$ cat src/rtl/seg7_scan.sv
// rtl/seg7_scan.sv - multiplexed hex 7-segment scanner with snapshot hold register
//
// Purpose: snapshots DIGITS packed 4-bit counter values (plus decimal points) on
// LATCH, then time-multiplexes them onto one shared segment bus. Each digit owns
// a slot of PRESCALE cycles; the first cycle of every slot is a dead cycle with
// all outputs inactive, which suppresses ghosting when DIG changes.
//
// Ports:
//   CLK     in   clock
//   nCLR    in   asynchronous active-low reset
//   LATCH   in   snapshot strobe, level-sampled each CLK
//   DIN     in   4*DIGITS digit values, digit 0 in [3:0] (least significant)
//   DP      in   DIGITS decimal points, captured with DIN
//   ENABLE  in   scan enable; when low the scan position freezes, outputs go inactive
//   SEG     out  segments {g,f,e,d,c,b,a}
//   SEG_DP  out  decimal point segment
//   DIG     out  one-hot digit select
//   FRAME   out  one-cycle pulse on the last driven cycle of the last digit
//
// Parameters: DIGITS (1..8), PRESCALE (>=2), ACTIVE_LOW (inverts SEG/SEG_DP/DIG).
// Build option: define SEG7_SCAN_LZB_EN for leading-zero blanking.

module seg7_scan #(
   parameter int DIGITS     = 4,
   parameter int PRESCALE   = 4,
   parameter bit ACTIVE_LOW = 1'b0
) (
   input  logic                CLK,
   input  logic                nCLR,
   input  logic                LATCH,
   input  logic [4*DIGITS-1:0] DIN,
   input  logic [DIGITS-1:0]   DP,
   input  logic                ENABLE,
   output logic [6:0]          SEG,
   output logic                SEG_DP,
   output logic [DIGITS-1:0]   DIG,
   output logic                FRAME
);

   localparam int PW = (PRESCALE > 1) ? $clog2(PRESCALE) : 1;
   localparam int IW = (DIGITS > 1) ? $clog2(DIGITS) : 1;

   localparam logic [PW-1:0]     P_LAST  = PW'(PRESCALE - 1);
   localparam logic [IW-1:0]     I_LAST  = IW'(DIGITS - 1);
   localparam logic [6:0]        SEG_OFF = {7{ACTIVE_LOW}};
   localparam logic [DIGITS-1:0] DIG_OFF = {DIGITS{ACTIVE_LOW}};

   logic [4*DIGITS-1:0] hold_q, hold_d;
   logic [DIGITS-1:0]   hold_dp_q, hold_dp_d;
   logic [PW-1:0]       p_q, p_d;
   logic [IW-1:0]       i_q, i_d;
   logic [6:0]          seg_q, seg_d;
   logic                seg_dp_q, seg_dp_d;
   logic [DIGITS-1:0]   dig_q, dig_d;
   logic                frame_q, frame_d;

   logic [3:0]          cur_nib;
   logic                cur_dp;
   logic                blank;
   logic                drive;

   function automatic logic [6:0] hex7(input logic [3:0] v);
      case (v)
         4'h0:    hex7 = 7'h3F;
         4'h1:    hex7 = 7'h06;
         4'h2:    hex7 = 7'h5B;
         4'h3:    hex7 = 7'h4F;
         4'h4:    hex7 = 7'h66;
         4'h5:    hex7 = 7'h6D;
         4'h6:    hex7 = 7'h7D;
         4'h7:    hex7 = 7'h07;
         4'h8:    hex7 = 7'h7F;
         4'h9:    hex7 = 7'h6F;
         4'hA:    hex7 = 7'h77;
         4'hB:    hex7 = 7'h7C;
         4'hC:    hex7 = 7'h39;
         4'hD:    hex7 = 7'h5E;
         4'hE:    hex7 = 7'h79;
         default: hex7 = 7'h71;
      endcase
   endfunction

   // Mux the currently scanned digit out of the hold register.
   always_comb begin
      cur_nib = 4'h0;
      cur_dp  = 1'b0;
      for (int k = 0; k < DIGITS; k++) begin
         if (i_q == IW'(k)) begin
            cur_nib = hold_q[4*k +: 4];
            cur_dp  = hold_dp_q[k];
         end
      end
   end

`ifdef SEG7_SCAN_LZB_EN
   // zero_up[k] is set when digit k and every more significant digit are zero.
   logic [DIGITS-1:0] zero_up;
   logic              zero_sel;

   always_comb begin
      logic all_zero;
      all_zero = 1'b1;
      zero_up  = '0;
      for (int k = DIGITS - 1; k >= 0; k--) begin
         all_zero   = all_zero & (hold_q[4*k +: 4] == 4'h0);
         zero_up[k] = all_zero;
      end
   end

   always_comb begin
      zero_sel = 1'b0;
      for (int k = 0; k < DIGITS; k++) begin
         if (i_q == IW'(k)) zero_sel = zero_up[k];
      end
   end

   // Digit 0 always shows, so a value of zero still displays "0".
   assign blank = (i_q != '0) && zero_sel;
`else
   assign blank = 1'b0;
`endif

   always_comb begin
      hold_d    = hold_q;
      hold_dp_d = hold_dp_q;
      if (LATCH) begin
         hold_d    = DIN;
         hold_dp_d = DP;
      end

      p_d = p_q;
      i_d = i_q;
      if (ENABLE) begin
         if (p_q == P_LAST) begin
            p_d = '0;
            i_d = (i_q == I_LAST) ? '0 : i_q + 1'b1;
         end else begin
            p_d = p_q + 1'b1;
         end
      end

      // p==0 is the dead cycle at the start of each slot.
      drive    = ENABLE && (p_q != '0);
      seg_d    = SEG_OFF;
      seg_dp_d = ACTIVE_LOW;
      dig_d    = DIG_OFF;
      if (drive) begin
         seg_d    = (blank ? 7'h00 : hex7(cur_nib)) ^ SEG_OFF;
         seg_dp_d = cur_dp ^ ACTIVE_LOW;
         dig_d    = (DIGITS'(1) << i_q) ^ DIG_OFF;
      end

      frame_d = ENABLE && (p_q == P_LAST) && (i_q == I_LAST);
   end

   always_ff @(posedge CLK or negedge nCLR) begin
      if (!nCLR) begin
         hold_q    <= '0;
         hold_dp_q <= '0;
         p_q       <= '0;
         i_q       <= '0;
         seg_q     <= SEG_OFF;
         seg_dp_q  <= ACTIVE_LOW;
         dig_q     <= DIG_OFF;
         frame_q   <= 1'b0;
      end else begin
         hold_q    <= hold_d;
         hold_dp_q <= hold_dp_d;
         p_q       <= p_d;
         i_q       <= i_d;
         seg_q     <= seg_d;
         seg_dp_q  <= seg_dp_d;
         dig_q     <= dig_d;
         frame_q   <= frame_d;
      end
   end

   assign SEG    = seg_q;
   assign SEG_DP = seg_dp_q;
   assign DIG    = dig_q;
   assign FRAME  = frame_q;

endmodule

$ cat config.mk
export PLATFORM = asap7
export DESIGN_NAME = seg7_scan
export DESIGN_NICKNAME = d
export VERILOG_FILES = /design/src/rtl/seg7_scan.sv
export SDC_FILE = /design/constraint.sdc
export NUM_CORES = 1
export LEC_CHECK = 0
export BUFFER_PORTS_ARGS = -buffer_cell BUFx4_ASAP7_75t_R
export CORE_MARGIN = 1.2
export CORE_UTILIZATION = 58
export CORNER = BC
export CTS_BUF_LIST = BUFx4_ASAP7_75t_R
export CTS_CLUSTER_DIAMETER = 15
export CTS_CLUSTER_SIZE = 20
export DETAILED_ROUTE_END_ITERATION = 10
export GPL_TIMING_DRIVEN = 0
export MAX_ROUTING_LAYER = M5
export PLACE_DENSITY = 0.9
export SYNTH_ARGS = -nofsm -noshare
export SYNTH_HDL_FRONTEND = slang
export SYNTH_SLANG_ARGS = --single-unit
$ cat constraint.sdc
# times in ps, capacitances in fF
create_clock -name CLK -period 240 [get_ports CLK]
set_clock_uncertainty 20 [all_clocks]
set_input_delay 24 -clock CLK [delete_from_list [all_inputs] [get_ports CLK]]
set_output_delay 24 -clock CLK [all_outputs]
set_load 2 [all_outputs]
$ cat asap7_excerpts/config.mk
# Excerpt of asap7/config.mk
# The design's config.mk overrides what is set with ?=.
export DONT_USE_CELLS          = *x1p*_ASAP7* *xp*_ASAP7*
export DONT_USE_CELLS          += SDF* ICG*
export PLACE_DENSITY ?= 0.60
export MIN_ROUTING_LAYER       ?= M2
export MIN_CLK_ROUTING_LAYER   ?= M4
export MAX_ROUTING_LAYER       ?= M7
$ cat asap7_excerpts/tech.lef
# Excerpt of asap7/lef/asap7_tech_1x_201209.lef
LAYER M1
  TYPE ROUTING ;
  DIRECTION VERTICAL ;
  PITCH 0.036 ;
  WIDTH 0.018 ;
END M1
LAYER M2
  TYPE ROUTING ;
  DIRECTION HORIZONTAL ;
  WIDTH 0.018 ;
  PITCH 0.045 0.036 ;
END M2
LAYER M3
  TYPE ROUTING ;
  DIRECTION VERTICAL ;
  PITCH 0.036 ;
  WIDTH 0.018 ;
END M3
LAYER M4
  TYPE ROUTING ;
  DIRECTION HORIZONTAL ;
  PITCH 0.048 ;
  WIDTH 0.024 ;
END M4
LAYER M5
  TYPE ROUTING ;
  DIRECTION VERTICAL ;
  PITCH 0.048 ;
  WIDTH 0.024 ;
END M5
LAYER M6
  TYPE ROUTING ;
  DIRECTION HORIZONTAL ;
  PITCH 0.064 ;
  WIDTH 0.032 ;
END M6
LAYER M7
  TYPE ROUTING ;
  DIRECTION VERTICAL ;
  PITCH 0.064 ;
  WIDTH 0.032 ;
  TYPE ROUTING ;
  DIRECTION VERTICAL ;
END M7
# Excerpt of asap7/lef/asap7sc7p5t_28_R_1x_220121a.lef
SITE asap7sc7p5t
  CLASS CORE ;
  SIZE 0.054 BY 0.270 ;
END asap7sc7p5t
$ cat asap7_excerpts/setRC.tcl
# Excerpt of asap7/setRC.tcl
# Resistance in kohm and capacitance in fF, per um of wire. Final timing uses extracted values instead.
set_layer_rc -layer M2 -resistance 4.62311E-02 -capacitance 1.84542E-01
set_layer_rc -layer M3 -resistance 3.63251E-02 -capacitance 1.53955E-01
set_layer_rc -layer M4 -resistance 2.03083E-02 -capacitance 1.89434E-01
set_layer_rc -layer M5 -resistance 1.93005E-02 -capacitance 1.71593E-01
set_layer_rc -layer M6 -resistance 1.18619E-02 -capacitance 1.76146E-01
set_layer_rc -layer M7 -resistance 1.25311E-02 -capacitance 1.47030E-01
set_wire_rc -signal -resistance 3.23151E-02 -capacitance 1.73323E-01
set_wire_rc -clock -resistance 5.13971E-02 -capacitance 1.44549E-01
$ cat asap7_excerpts/cells.lib
/* Parts of the Liberty data used for synthesis and timing (excerpt, values as in the source). It
   holds, for a selection of cell families, the type with the most instances after synthesis of run
   1. Some cells of the worst setup path after synthesis of run 1 are included. Some of that path's
   arcs have their delay table, with only the index points near the path's slews and loads. Units
   and nominal conditions, the same in each file, are given once. Everything else is left out. */
/* asap7/lib/NLDM/asap7sc7p5t_AO_RVT_FF_nldm_211120.lib.gz */
library (asap7sc7p5t_AO_RVT_FF_nldm_211120) {
  delay_model : table_lookup;
  capacitive_load_unit (1,ff);
  leakage_power_unit : "1pW";
  time_unit : "1ps";
  voltage_unit : "1V";
  nom_temperature : 0;
  nom_voltage : 0.77;
  operating_conditions (PVT_0P77V_0C) {
    process : 1;
    temperature : 0;
    voltage : 0.77;
  }
  lu_table_template (delay_template_7x7_x1) {
    variable_1 : input_net_transition;
    variable_2 : total_output_net_capacitance;
  }
  cell (AO21x1_ASAP7_75t_R) {
    area : 0.08748;
    leakage_power () {
      value : 82.0151;
    }
    pin (Y) {
      direction : output;
      function : "(A1 * A2) + (B)";
      max_capacitance : 46.08;
    }
    pin (A1) {
      direction : input;
      capacitance : 0.620008;
    }
    pin (A2) {
      direction : input;
      capacitance : 0.634173;
    }
    pin (B) {
      direction : input;
      capacitance : 0.634463;
    }
  }
  cell (AOI211x1_ASAP7_75t_R) {
    area : 0.17496;
    pin (Y) {
      direction : output;
      function : "(!A1 * !B * !C) + (!A2 * !B * !C)";
      max_capacitance : 46.08;
      timing () {
        related_pin : "A2";
        timing_sense : negative_unate;
        timing_type : combinational;
        cell_fall (delay_template_7x7_x1) {
          index_1 ("10, 20, 40");
          index_2 ("2.88, 5.76");
          values ( \
            "21.8739, 33.5663", \
            "24.9554, 36.5249", \
            "31.0471, 42.5583" \
          );
        }
      }
    }
    pin (A1) {
      direction : input;
      capacitance : 0.91577;
    }
    pin (A2) {
      direction : input;
      capacitance : 0.997;
    }
    pin (B) {
      direction : input;
      capacitance : 0.975073;
    }
    pin (C) {
      direction : input;
      capacitance : 1.05968;
    }
  }
}
/* asap7/lib/NLDM/asap7sc7p5t_INVBUF_RVT_FF_nldm_220122.lib.gz */
library (asap7sc7p5t_INVBUF_RVT_FF_nldm_211120) {
  lu_table_template (delay_template_7x7_x1) {
    variable_1 : input_net_transition;
    variable_2 : total_output_net_capacitance;
  }
  cell (BUFx6f_ASAP7_75t_R) {
    area : 0.1458;
    pin (Y) {
      direction : output;
      function : "A";
      max_capacitance : 184.32;
      timing () {
        related_pin : "A";
        timing_sense : positive_unate;
        timing_type : combinational;
        cell_fall (delay_template_7x7_x1) {
          index_1 ("10, 20, 40");
          index_2 ("5.76, 11.52");
          values ( \
            "14.9841, 17.745", \
            "18.0847, 20.795", \
            "22.59, 25.426" \
          );
        }
      }
    }
    pin (A) {
      direction : input;
      capacitance : 1.33316;
    }
  }
  cell (INVx1_ASAP7_75t_R) {
    area : 0.04374;
    leakage_power () {
      value : 32.6162;
    }
    pin (Y) {
      direction : output;
      function : "!A";
      max_capacitance : 46.08;
    }
    pin (A) {
      direction : input;
      capacitance : 0.683716;
    }
  }
}
/* asap7/lib/NLDM/asap7sc7p5t_OA_RVT_FF_nldm_211120.lib.gz */
library (asap7sc7p5t_OA_RVT_FF_nldm_211120) {
  lu_table_template (delay_template_7x7_x1) {
    variable_1 : input_net_transition;
    variable_2 : total_output_net_capacitance;
  }
  cell (OA21x2_ASAP7_75t_R) {
    area : 0.10206;
    pin (Y) {
      direction : output;
      function : "(A1 * B) + (A2 * B)";
      max_capacitance : 92.16;
      timing () {
        related_pin : "A2";
        timing_sense : positive_unate;
        timing_type : combinational;
        cell_fall (delay_template_7x7_x1) {
          index_1 ("10, 20");
          index_2 ("1.44, 2.88");
          values ( \
            "18.2879, 20.7219", \
            "21.2878, 23.7336" \
          );
        }
      }
    }
    pin (A1) {
      direction : input;
      capacitance : 0.618357;
    }
    pin (A2) {
      direction : input;
      capacitance : 0.64849;
    }
    pin (B) {
      direction : input;
      capacitance : 0.636321;
    }
  }
}
/* asap7/lib/NLDM/asap7sc7p5t_SEQ_RVT_FF_nldm_220123.lib */
library (asap7sc7p5t_SEQ_RVT_FF_nldm_220123) {
  lu_table_template (delay_template_7x7) {
    variable_1 : input_net_transition;
    variable_2 : total_output_net_capacitance;
  }
  cell (DFFASRHQNx1_ASAP7_75t_R) {
    area : 0.37908;
    leakage_power () {
      value : 190.671;
    }
    pin (QN) {
      direction : output;
      function : "IQN";
      max_capacitance : 46.08;
      timing () {
        related_pin : "CLK";
        timing_sense : non_unate;
        timing_type : rising_edge;
        cell_fall (delay_template_7x7) {
          index_1 ("5, 10, 20");
          index_2 ("2.88, 5.76, 11.52");
          values ( \
            "46.7566, 56.3899, 71.9257", \
            "48.2945, 57.9249, 73.4601", \
            "51.0991, 60.73, 76.2625" \
          );
        }
      }
    }
    pin (CLK) {
      direction : input;
      capacitance : 0.503152;
    }
    pin (D) {
      direction : input;
      capacitance : 0.623429;
    }
    pin (RESETN) {
      direction : input;
      capacitance : 0.802909;
    }
    pin (SETN) {
      direction : input;
      capacitance : 1.16446;
    }
    ff (IQN,IQNN) {
      clear : "!SETN";
      clocked_on : "CLK";
      next_state : "!D";
      preset : "!RESETN";
    }
  }
}
## The excerpt's cells in the synthesized netlist of run 1

Cells by type:

| library cell | number | total area (um^2) |
|---|---|---|
| DFFASRHQNx1 | 37 | 14.026 |
| INVx1 | 22 | 0.962 |
| AO21x1 | 21 | 1.837 |
| OA21x2 | 9 | 0.919 |
| AOI211x1 | 6 | 1.050 |
| BUFx6f | 2 | 0.292 |
| other types (22) | 88 | 9.360 |
| total | 185 | 28.446 |

## Worst setup path after synthesis of run 1, arc by arc

Ideal clock, no wire load.

- Path kind: register -> register
- Launch clock arrival: 0.0 ps

Arc by arc:

| library cell | arc | edges | input transition (ps) | fanout | output load (fF) | cell delay (ps) | output arrival (ps) |
|---|---|---|---|---|---|---|---|
| DFFASRHQNx1 | CLK->QN | rise->fall | 0.0 | 3 | 2.99 | 45.6 | 45.6 |
| BUFx6f | A->Y | fall->fall | 27.4 | 10 | 9.28 | 21.4 | 67.0 |
| INVx4 | A->Y | fall->rise | 11.9 | 8 | 7.37 | 10.3 | 77.3 |
| AOI211x1 | A2->Y | rise->fall | 13.9 | 5 | 4.43 | 29.4 | 106.7 |
| OA211x2 | A2->Y | fall->fall | 50.2 | 3 | 1.90 | 35.3 | 142.0 |
| OA21x2 | A2->Y | fall->fall | 12.4 | 1 | 0.57 | 17.5 | 159.5 |
| OA211x2 | A2->Y | fall->fall | 6.4 | 1 | 0.62 | 21.0 | 180.5 |

- Arrival: 180.5 ps
- Required time: 214.0 ps
- Setup slack: 33.5 ps

==> results.md, run 1 <==
- Non-filler cells, final: 353
- Dpl ws: 24.93 ps
- Register area: 14.03 um2
- Per-cell routed wire length: 1.538 um
- Area contributors post-synth: DFFASRHQNx1, AO21x1, OA211x2
- DR iter-0 viols: 14
- Fin. Hold Viols: 0
- Drc violations: 0
- Initial Utilization: 0.6097
- Leakage: 18.08 nW
- Worst Path Max Fanout: 10
- Gr usage total: 0.1053
- CORE AREA: 46.66 um2
- Clock Tree Buf Depth: 2
- Fin nets: 326
- Synth unique cells: 28
- Synthesis-stage register bit count: 37
- Top cell type's share of synthesized area: 0.4931
- Critical Path Source: i_q[1]
- Tmin final: 220.3 ps
- Synth Flop Type: DFFASRHQNx1
- # IOs: 37
- Routed WL: 543 um
- Syn_area_per_cell: 0.1538 um2
- Cells after Synth: 185
- TritonCTS Buffers: 5
- Synth Warn #: 1
- Pwr Density: 28080 nW/um2
- Vias/cell: 5.850
- Run status: finished, final reports clean
- Clock Tree Root: BUFx4
- Gpl congestion: 0.5199
- Top-count cell post-synth: DFFASRHQNx1
- Period utilisation layout: 0.9177
- Placed instance count: 307
- Worst IR Drop VDD: 6619 uV
- WP data required: 256 ps
- Area leader, netlist: DFFASRHQNx1
- Global-route wire length before repair: 918 um
- Worst skew pair latency: 42 ps
- Worst Max-Slew Pin Slew: 121.6 ps
- Worst Setup End Kind: flop
- RSZ-0062 raised after global routing: false
- H-tree levels: 2
- Global route overflow: 0
- Layout area overhead: 35.72%
- Post-DRT Antenna Nets: 0
- IO buf count: 36
- Top cells by count, synth: DFFASRHQNx1, INVx1, AO21x1, NOR2x1
- Sum Neg Setup Slack: 0 ps
- Ant diodes: 0
- Min-Delay Startpoint: DIN[3]
- Final Max Slew Viols: 0
- Final Power: 1.084 mW
- Full die area: 88.42 um2
- Vias in the first global route: 2053
- Post-cts sizing count: 0
- Post-Syn Area: 28.45 um2
- Final setup margin: 19.75 ps
- Critical path launch point type: flop
- Die width: 9.403 um
- Worst EP arrival: 237 ps
- Clk slew on worst S/H paths: 18 ps
- Rows: 25
- Final setup fails: 0
- FF-to-FF Start: i_q[1]
- Max Clk Rate: 4540 MHz
- CP Class: reg2reg
- Multi-input logic area: 12.48 um2
- Async set-or-reset flop fraction in the synthesized netlist: 1.000
- Total iterations of the first detailed-routing run: 3
- Post-CTS Setup Inserts: 0
- Clock sinks: 37
- Slew Limit Headroom: 0.6200
- DPL Wire Length: 359.1 um
- Largest net degree at the start of global routing: 38
- Via count: 2065
- Die height: 9.403 um
- # fillers: 196
- Share of cells above drive strength 1: 0.4554
- TritonCTS clock tree: built
- Number of max-cap violations: 0
- Hold crit path type: in2reg
- Seq/Total Area, Yosys: 0.4931
[routing by layer]
| layer | GRT usage | part of all wire | routed length [um] | up-vias |
|---|---|---|---|---|
| M1 | - | - | - | 822 |
| M2 | 0.1444 | 0.31 | 169 | 1095 |
| M3 | 0.1907 | 0.55 | 298 | 126 |
| M4 | 0.02778 | 0.099 | 54 | 22 |
| M5 | 0.02649 | 0.039 | 21 | 0 |
| M6 | - | 0 | 0 | 0 |
| M7 | - | 0 | 0 | - |
[cells by family after synthesis]
| family | Yosys count | share of synthesized area |
|---|---|---|
| other | 1 | 0.001538 |
| AO/OA/AOI/OAI | 59 | 0.2527 |
| XOR/XNOR | 3 | 0.01691 |
| flip-flops | 37 | 0.4931 |
| buffers and inverters | 32 | 0.06663 |
| AND/OR/NAND/NOR | 53 | 0.1691 |
[worst paths after layout]
check | endpoint | slack, ps | cells after the start
worst min-delay path | hold_q[3] | 1 | 4
min in group asynchronous | SEG[5] | 7 | 3
worst max register to register | SEG[5] | 20 | 6
max in group asynchronous | hold_q[13] | 165 | 3
worst min register to register | hold_q[9] | 29 | 2
worst max-delay path | SEG[5] | 20 | 6
[sequential cells by signal, indices dropped and copies added, names as in the netlist]
register and flops:
i_q 2, hold_dp_q 4, p_q 2, SEG 7, SEG_DP 1, FRAME 1, DIG 4, hold_q 16
[placed cells by master (no fill, tap or decap), types with 3 or more instances in the layout]
cell,Yosys,final
NAND2x1,10,10
DFFASRHQNx1,37,37
TIEHIx1,1,37
AO211x2,5,5
AND2x2,13,13
BUFx2,4,42
AOI211x1,6,6
OR3x1,3,3
INVx1,22,22
OA211x2,13,13
AO21x1,21,21
OR4x1,5,5
XNOR2x2,3,3
OA21x2,9,9
BUFx4,0,41
AND3x1,3,3
INVx2,1,4
NOR2x1,15,15
[cell type report]
class | count | area share
flip-flops and latches | 37 | 0.3633
well taps | 50 | 0.03776
tie cells | 37 | 0.04192
inverters | 24 | 0.02870
plain buffers | 8 | 0.02039
repair buffers | 74 | 0.1669
clock buffers | 5 | 0.01322
multi-input cells | 115 | 0.3233
clock inverters | 3 | 0.004532
[metrics by stage]
| stage | utilization | hold slack (ps) | instance area [um2] |
|---|---|---|---|
| after floorplan | - | -12.90 | 30.02 |
| after global placement | 0.7534 | 18.08 | 35.15 |
| after detailed placement | 0.7534 | 18.00 | 35.15 |
| after CTS | 0.8275 | 1.370 | 38.61 |
| after global routing | 0.8275 | 0.6444 | 38.61 |
| final | 0.8275 | 0.9524 | 38.61 |
[critical path: stages (launching register included)]
cell and delay [ps]:
DFFASRHQNx1 51, BUFx6f 22, INVx4 12, AOI211x1 32, OA211x2 37, OA21x2 18
OA211x2 21
[repair_timing]
item / CTS / global route
endpoints found under the hold margin: 58 / 0
hold buffers: 38 / 0
setup endpoints to repair: 0 / 0
[report_power, final]
part           internal [mW]  switching, mW
clock network         0.0540         0.0778
registers              0.270         0.0348
logic                  0.335          0.313
(Power assumes the default switching activity.)
==> run 2: changes to the inputs <==
Settings changed: PLACE_DENSITY 0.9 to not set, PLACE_DENSITY_LB_ADDON set to 0.1, SKIP_CTS_REPAIR_TIMING set to 1.
==> run 2 against run 1 <==
Net effect: clock-buffer cell count grew 3; critical path depth is the same; power grew 1.5%; sequential share of layout area shrank 0.12 points; die area is the same; utilization grew 0.28 points; highest routed layer unchanged.
==> results.md, run 2 (same netlist as run 1, synthesis figures left out) <==
- Run status: finished, final reports clean
- Fin. Hold Viols: 0
- Via count: 2065
- Worst path slowest cell: DFFASRHQNx1
- Most frequent cells in the layout: BUFx4, BUFx2, DFFASRHQNx1, TIEHIx1, INVx1
- Full die area: 88.42 um2
- Pwr Density: 28420 nW/um2
- Ant diodes: 0
- Slew Limit Headroom: 0.5968
- # IOs: 37
- RSZ-0062 raised after global routing: false
- Number of max-cap violations: 0
- Final Max Slew Viols: 0
- Wl on M2: 194 um
- Gr usage total: 0.08742
- TritonCTS clock tree: built
- Vias/cell: 5.850
- Final setup fails: 0
- Crit path buffers/inverters: 2
- Worst EP arrival: 239 ps
- Total iterations of the first detailed-routing run: 3
- Vias in the first global route: 1740
- IO buf count: 36
- Drc violations: 0
- Sum Neg Setup Slack: 0 ps
- Tmin final: 222.8 ps
- Clock Tree Buf Depth: 2
- Per-cell routed wire length: 1.589 um
- Routed WL: 561 um
- Clock sinks: 37
- Final Core Density: 0.8303
- TritonCTS Buffers: 5
- Hold crit path type: in2reg
- WP data required: 256 ps
- Global-route wire length before repair: 759 um
- WHS: 0.7329 ps
- Worst Setup End Kind: flop
- Global route overflow: 0
- Commonest non-fill, non-tap cell in the layout: BUFx4
- Gpl congestion: 0.4996
- Die height: 9.403 um
- WL M4: 39 um
- Rows: 25
- CP most frequent cell: OA211x2
- CP cell instances: BUFx6f > INVx4 > AOI211x1 > OA211x2 > OA21x2 > OA211x2
- Worst Max-Slew Pin Slew: 129.0 ps
- Max Clk Rate: 4489 MHz
- CORE AREA: 46.66 um2
- DR iter-0 viols: 50
- Register bank with the most flops: hold_q
- Share of cells above drive strength 1: 0.4554
- DPL Wire Length: 353.1 um
- Final Power: 1.101 mW
- Worst Path Max Fanout: 10
- Max reg flops: 16
- Routed wl M3: 306 um
- Clk slew on worst S/H paths: 18 ps
- Worst path top cell family by delay: compound AO/OA/AOI/OAI gates
- Post-DRT Antenna Nets: 0
- Peak per-stage delay on the critical path: 52 ps
- Period utilisation layout: 0.9283
- Worst IR Drop VDD: 6565 uV
- Initial Utilization: 0.6097
- Largest net degree at the start of global routing: 38
- Leakage: 18.21 nW
- Layout area overhead: 36.18%
- Worst skew pair latency: 42 ps
- CP Class: reg2reg
- Clock Tree Root: BUFx4
- H-tree levels: 2
- Critical path launch point type: flop
- Die width: 9.403 um
- Fin nets: 326
[run 2: layout make-up]
| type | count | area [um2] |
|---|---|---|
| plain buffers | 8 | 0.7873 |
| clock buffers | 8 | 0.8165 |
| fillers | 195 | 7.917 |
| inverters | 24 | 1.108 |
| multi-input cells | 115 | 12.48 |
| flip-flops and latches | 37 | 14.03 |
| well taps | 50 | 1.458 |
| tie cells | 37 | 1.618 |
| repair buffers | 74 | 6.444 |
[run 2: metal layers]
layer / up-vias / part of all wire / track usage
M1: 822 / - / -
M4: 19 / 0.070 / 0.02454
M5: 0 / 0.036 / 0.02264
M2: 1122 / 0.35 / 0.1444
M7: - / 0 / -
M6: 0 / 0 / -
M3: 102 / 0.55 / 0.1363
[run 2: power by group]
group | switching, mW | internal (mW)
sequential | 0.0365 | 0.271
combinational | 0.307 | 0.334
clock | 0.0731 | 0.0792
total | 0.417 | 0.684
[run 2: path summary, 6_finish.rpt]
kind	startpoint	to	slack, ps	cells past startpoint
max	i_q[1]	SEG[5]	17	6
min reg2reg	hold_dp_q[2]	hold_dp_q[2]	28	2
min	DIN[15]	hold_q[15]	0.7	4
max reg2reg	i_q[1]	SEG[5]	17	6
min in group asynchronous	nCLR	hold_q[14]	4	3
max in group asynchronous	nCLR	hold_q[9]	162	3
[run 2: worst min-delay path: stages]
cell and delay, ps:
BUFx2 10, BUFx4 17, AND2x2 13, AO21x1 12
[run 2: through the flow]
stage / setup slack, ps / std cells / cell area (um2)
2_1_floorplan: 33.48 / 221 / 30.02
3_3_place_gp: 24.34 / 307 / 35.15
3_5_place_dp: 21.45 / 307 / 35.15
4_1_cts: 19.22 / 315 / 35.97
5_1_grt: 11.96 / 353 / 38.74
6_report: 17.22 / 353 / 38.74
==> run 3: changes to the inputs <==
Settings changed: CORE_UTILIZATION 58 to 55, RECOVER_POWER set to 25.
==> run 3 against run 2 <==
Net effect: non-clock buffer count is 1 higher; cell area hardly changed; via count is 1.0% lower; clock power is 9.9% lower; register-to-register slack better by 2 ps; die area is 4.0% higher; power is 1.6% lower; combinational power hardly changed; worst setup slack better by 1.6 ps; sequential share of layout area hardly changed; first-iteration DRC count is 24% lower; critical path depth stayed put; critical path type unchanged; critical endpoint is now SEG[6]; highest routed layer unchanged.
==> results.md, run 3 (same netlist as run 1, synthesis figures left out) <==
- Worst Max-Slew Pin Slew: 124.1 ps
- Sequential power share: 0.282
- Max Clk Rate: 4522 MHz
- DR iter-0 viols: 38
- Worst Setup End Kind: flop
- Period utilisation layout: 0.9215
- Global-route wire length before repair: 769 um
- Initial Utilization: 0.5685
- Clock Tree Buf Depth: 2
- Peak per-stage delay on the critical path: 52 ps
- Post-DRT Antenna Nets: 0
- Sw Ratio: 0.3904
- Final setup fails: 0
- Layout area overhead: 36.29%
- Die width: 9.591 um
- Fin. Hold Viols: 0
- CP Class: reg2reg
- Via count: 2044
- Final Power: 1.084 mW
- Routed wl M3: 260 um
- WP data required: 249 ps
- Worst skew pair latency: 42 ps
- CORE AREA: 50.04 um2
- Min-Delay Startpoint: DIN[13]
- H-tree levels: 2
- Die height: 9.591 um
- Worst EP arrival: 230 ps
- Routed WL: 514 um
- Final Max Slew Viols: 0
- Per-cell routed wire length: 1.444 um
- Cell-internal power: 660.7 uW
- Combinational power share: 0.592
- Full die area: 91.99 um2
- Clock Tree Root: BUFx4
- Drc violations: 0
- Switching power total: 423.0 uW
- DPL Wire Length: 352.6 um
- Sum Neg Setup Slack: 0 ps
- Hold crit path type: in2reg
- CP cell instances: BUFx6f > INVx4 > AOI211x1 > OAI22x1 > OA21x2 > OA211x2
- Most frequent cells in the layout: BUFx2, BUFx4, DFFASRHQNx1, TIEHIx1, INVx1
- FF-to-FF Start: i_q[1]
- Rows: 26
- RSZ-0062 raised after global routing: false
- Vias/cell: 5.742
- Number of max-cap violations: 0
- Clk slew on worst S/H paths: 18 ps
- Global route overflow: 0
- Pwr Density: 27950 nW/um2
- Worst path slowest cell: DFFASRHQNx1
- Gr usage total: 0.08438
- Vias in the first global route: 1751
- Tmin final: 221.2 ps
- Fin nets: 327
- Worst IR Drop VDD: 6064 uV
- Crit path buffers/inverters: 2
- TritonCTS Buffers: 5
- Run status: finished, final reports clean
- Ant diodes: 0
- Critical path launch point type: flop
- Leakage: 18.16 nW
- TritonCTS clock tree: built
- # IOs: 37
- Critical Path Source: i_q[1]
- Max reg flops: 16
- Clock sinks: 37
- Clk pwr share: 0.126
- Worst Path Max Fanout: 10
- Register bank with the most flops: hold_q
- Gpl congestion: 0.5211
- Largest net degree at the start of global routing: 38
- IO buf count: 36
- WL M4: 43 um
- Slew Limit Headroom: 0.6123
- Worst path top cell family by delay: compound AO/OA/AOI/OAI gates
- Total iterations of the first detailed-routing run: 4
- Share of cells above drive strength 1: 0.4572
- Commonest non-fill, non-tap cell in the layout: BUFx2
- Wl on M2: 188 um
## run 3: final timing paths
path | endpoint | slack (ps) | cells after the start
min in group asynchronous | SEG[6] | 5 | 3
worst min-delay path | hold_q[13] | 2 | 4
worst min register to register | hold_q[2] | 28 | 2
max in group asynchronous | hold_q[15] | 165 | 3
worst max-delay path | SEG[6] | 19 | 6
worst max register to register | SEG[6] | 19 | 6
## run 3: tightest hold or removal path, delay by kind of cell
kind                   cells  cell delay (ps)
buffers and inverters      2               27
AND/OR/NAND/NOR            1               13
AO/OA/AOI/OAI              1               12
## run 3: power groups by stage
stage               registers (mW)  clock network [mW]  logic (mW)
floorplan                    0.308                   0       0.521
global placement             0.310                   0       0.624
detailed placement           0.311                   0       0.629
CTS                          0.306               0.137       0.629
global route                 0.308               0.143       0.672
finish                       0.306               0.137       0.642
## run 3: final cells by class
type | instances | area [um2]
buffer | 8 | 0.7873
clock buffer | 5 | 0.5103
clock inverter | 3 | 0.2041
fill | 252 | 11.27
inverter | 24 | 1.108
multi-input combinational | 115 | 12.48
sequential | 37 | 14.03
tap | 52 | 1.516
tie | 37 | 1.618
timing repair buffer | 75 | 6.517
## run 3: layer usage
metal / vias to the layer above / share of wire / GRT usage
M1: 824 / - / -
M2: 1092 / 0.37 / 0.1413
M3: 107 / 0.51 / 0.1318
M4: 21 / 0.084 / 0.02313
M5: 0 / 0.041 / 0.01983
M6: 0 / 0 / -
M7: - / 0 / -
## run 3: metrics by stage
| stage | hold WS [ps] | cells | util | area (um2) | worst slack, ps |
|---|---|---|---|---|---|
| global route | 0.8745 | 356 | 0.7748 | 38.77 | 12.09 |
| global placement | 17.47 | 309 | 0.7037 | 35.21 | 24.29 |
| floorplan | -12.90 | 221 | - | 30.02 | 33.48 |
| detailed placement | 17.98 | 309 | 0.7037 | 35.21 | 22.62 |
| finish | 1.609 | 356 | 0.7748 | 38.77 | 18.85 |
| CTS | -26.15 | 317 | 0.7179 | 35.93 | 19.67 |
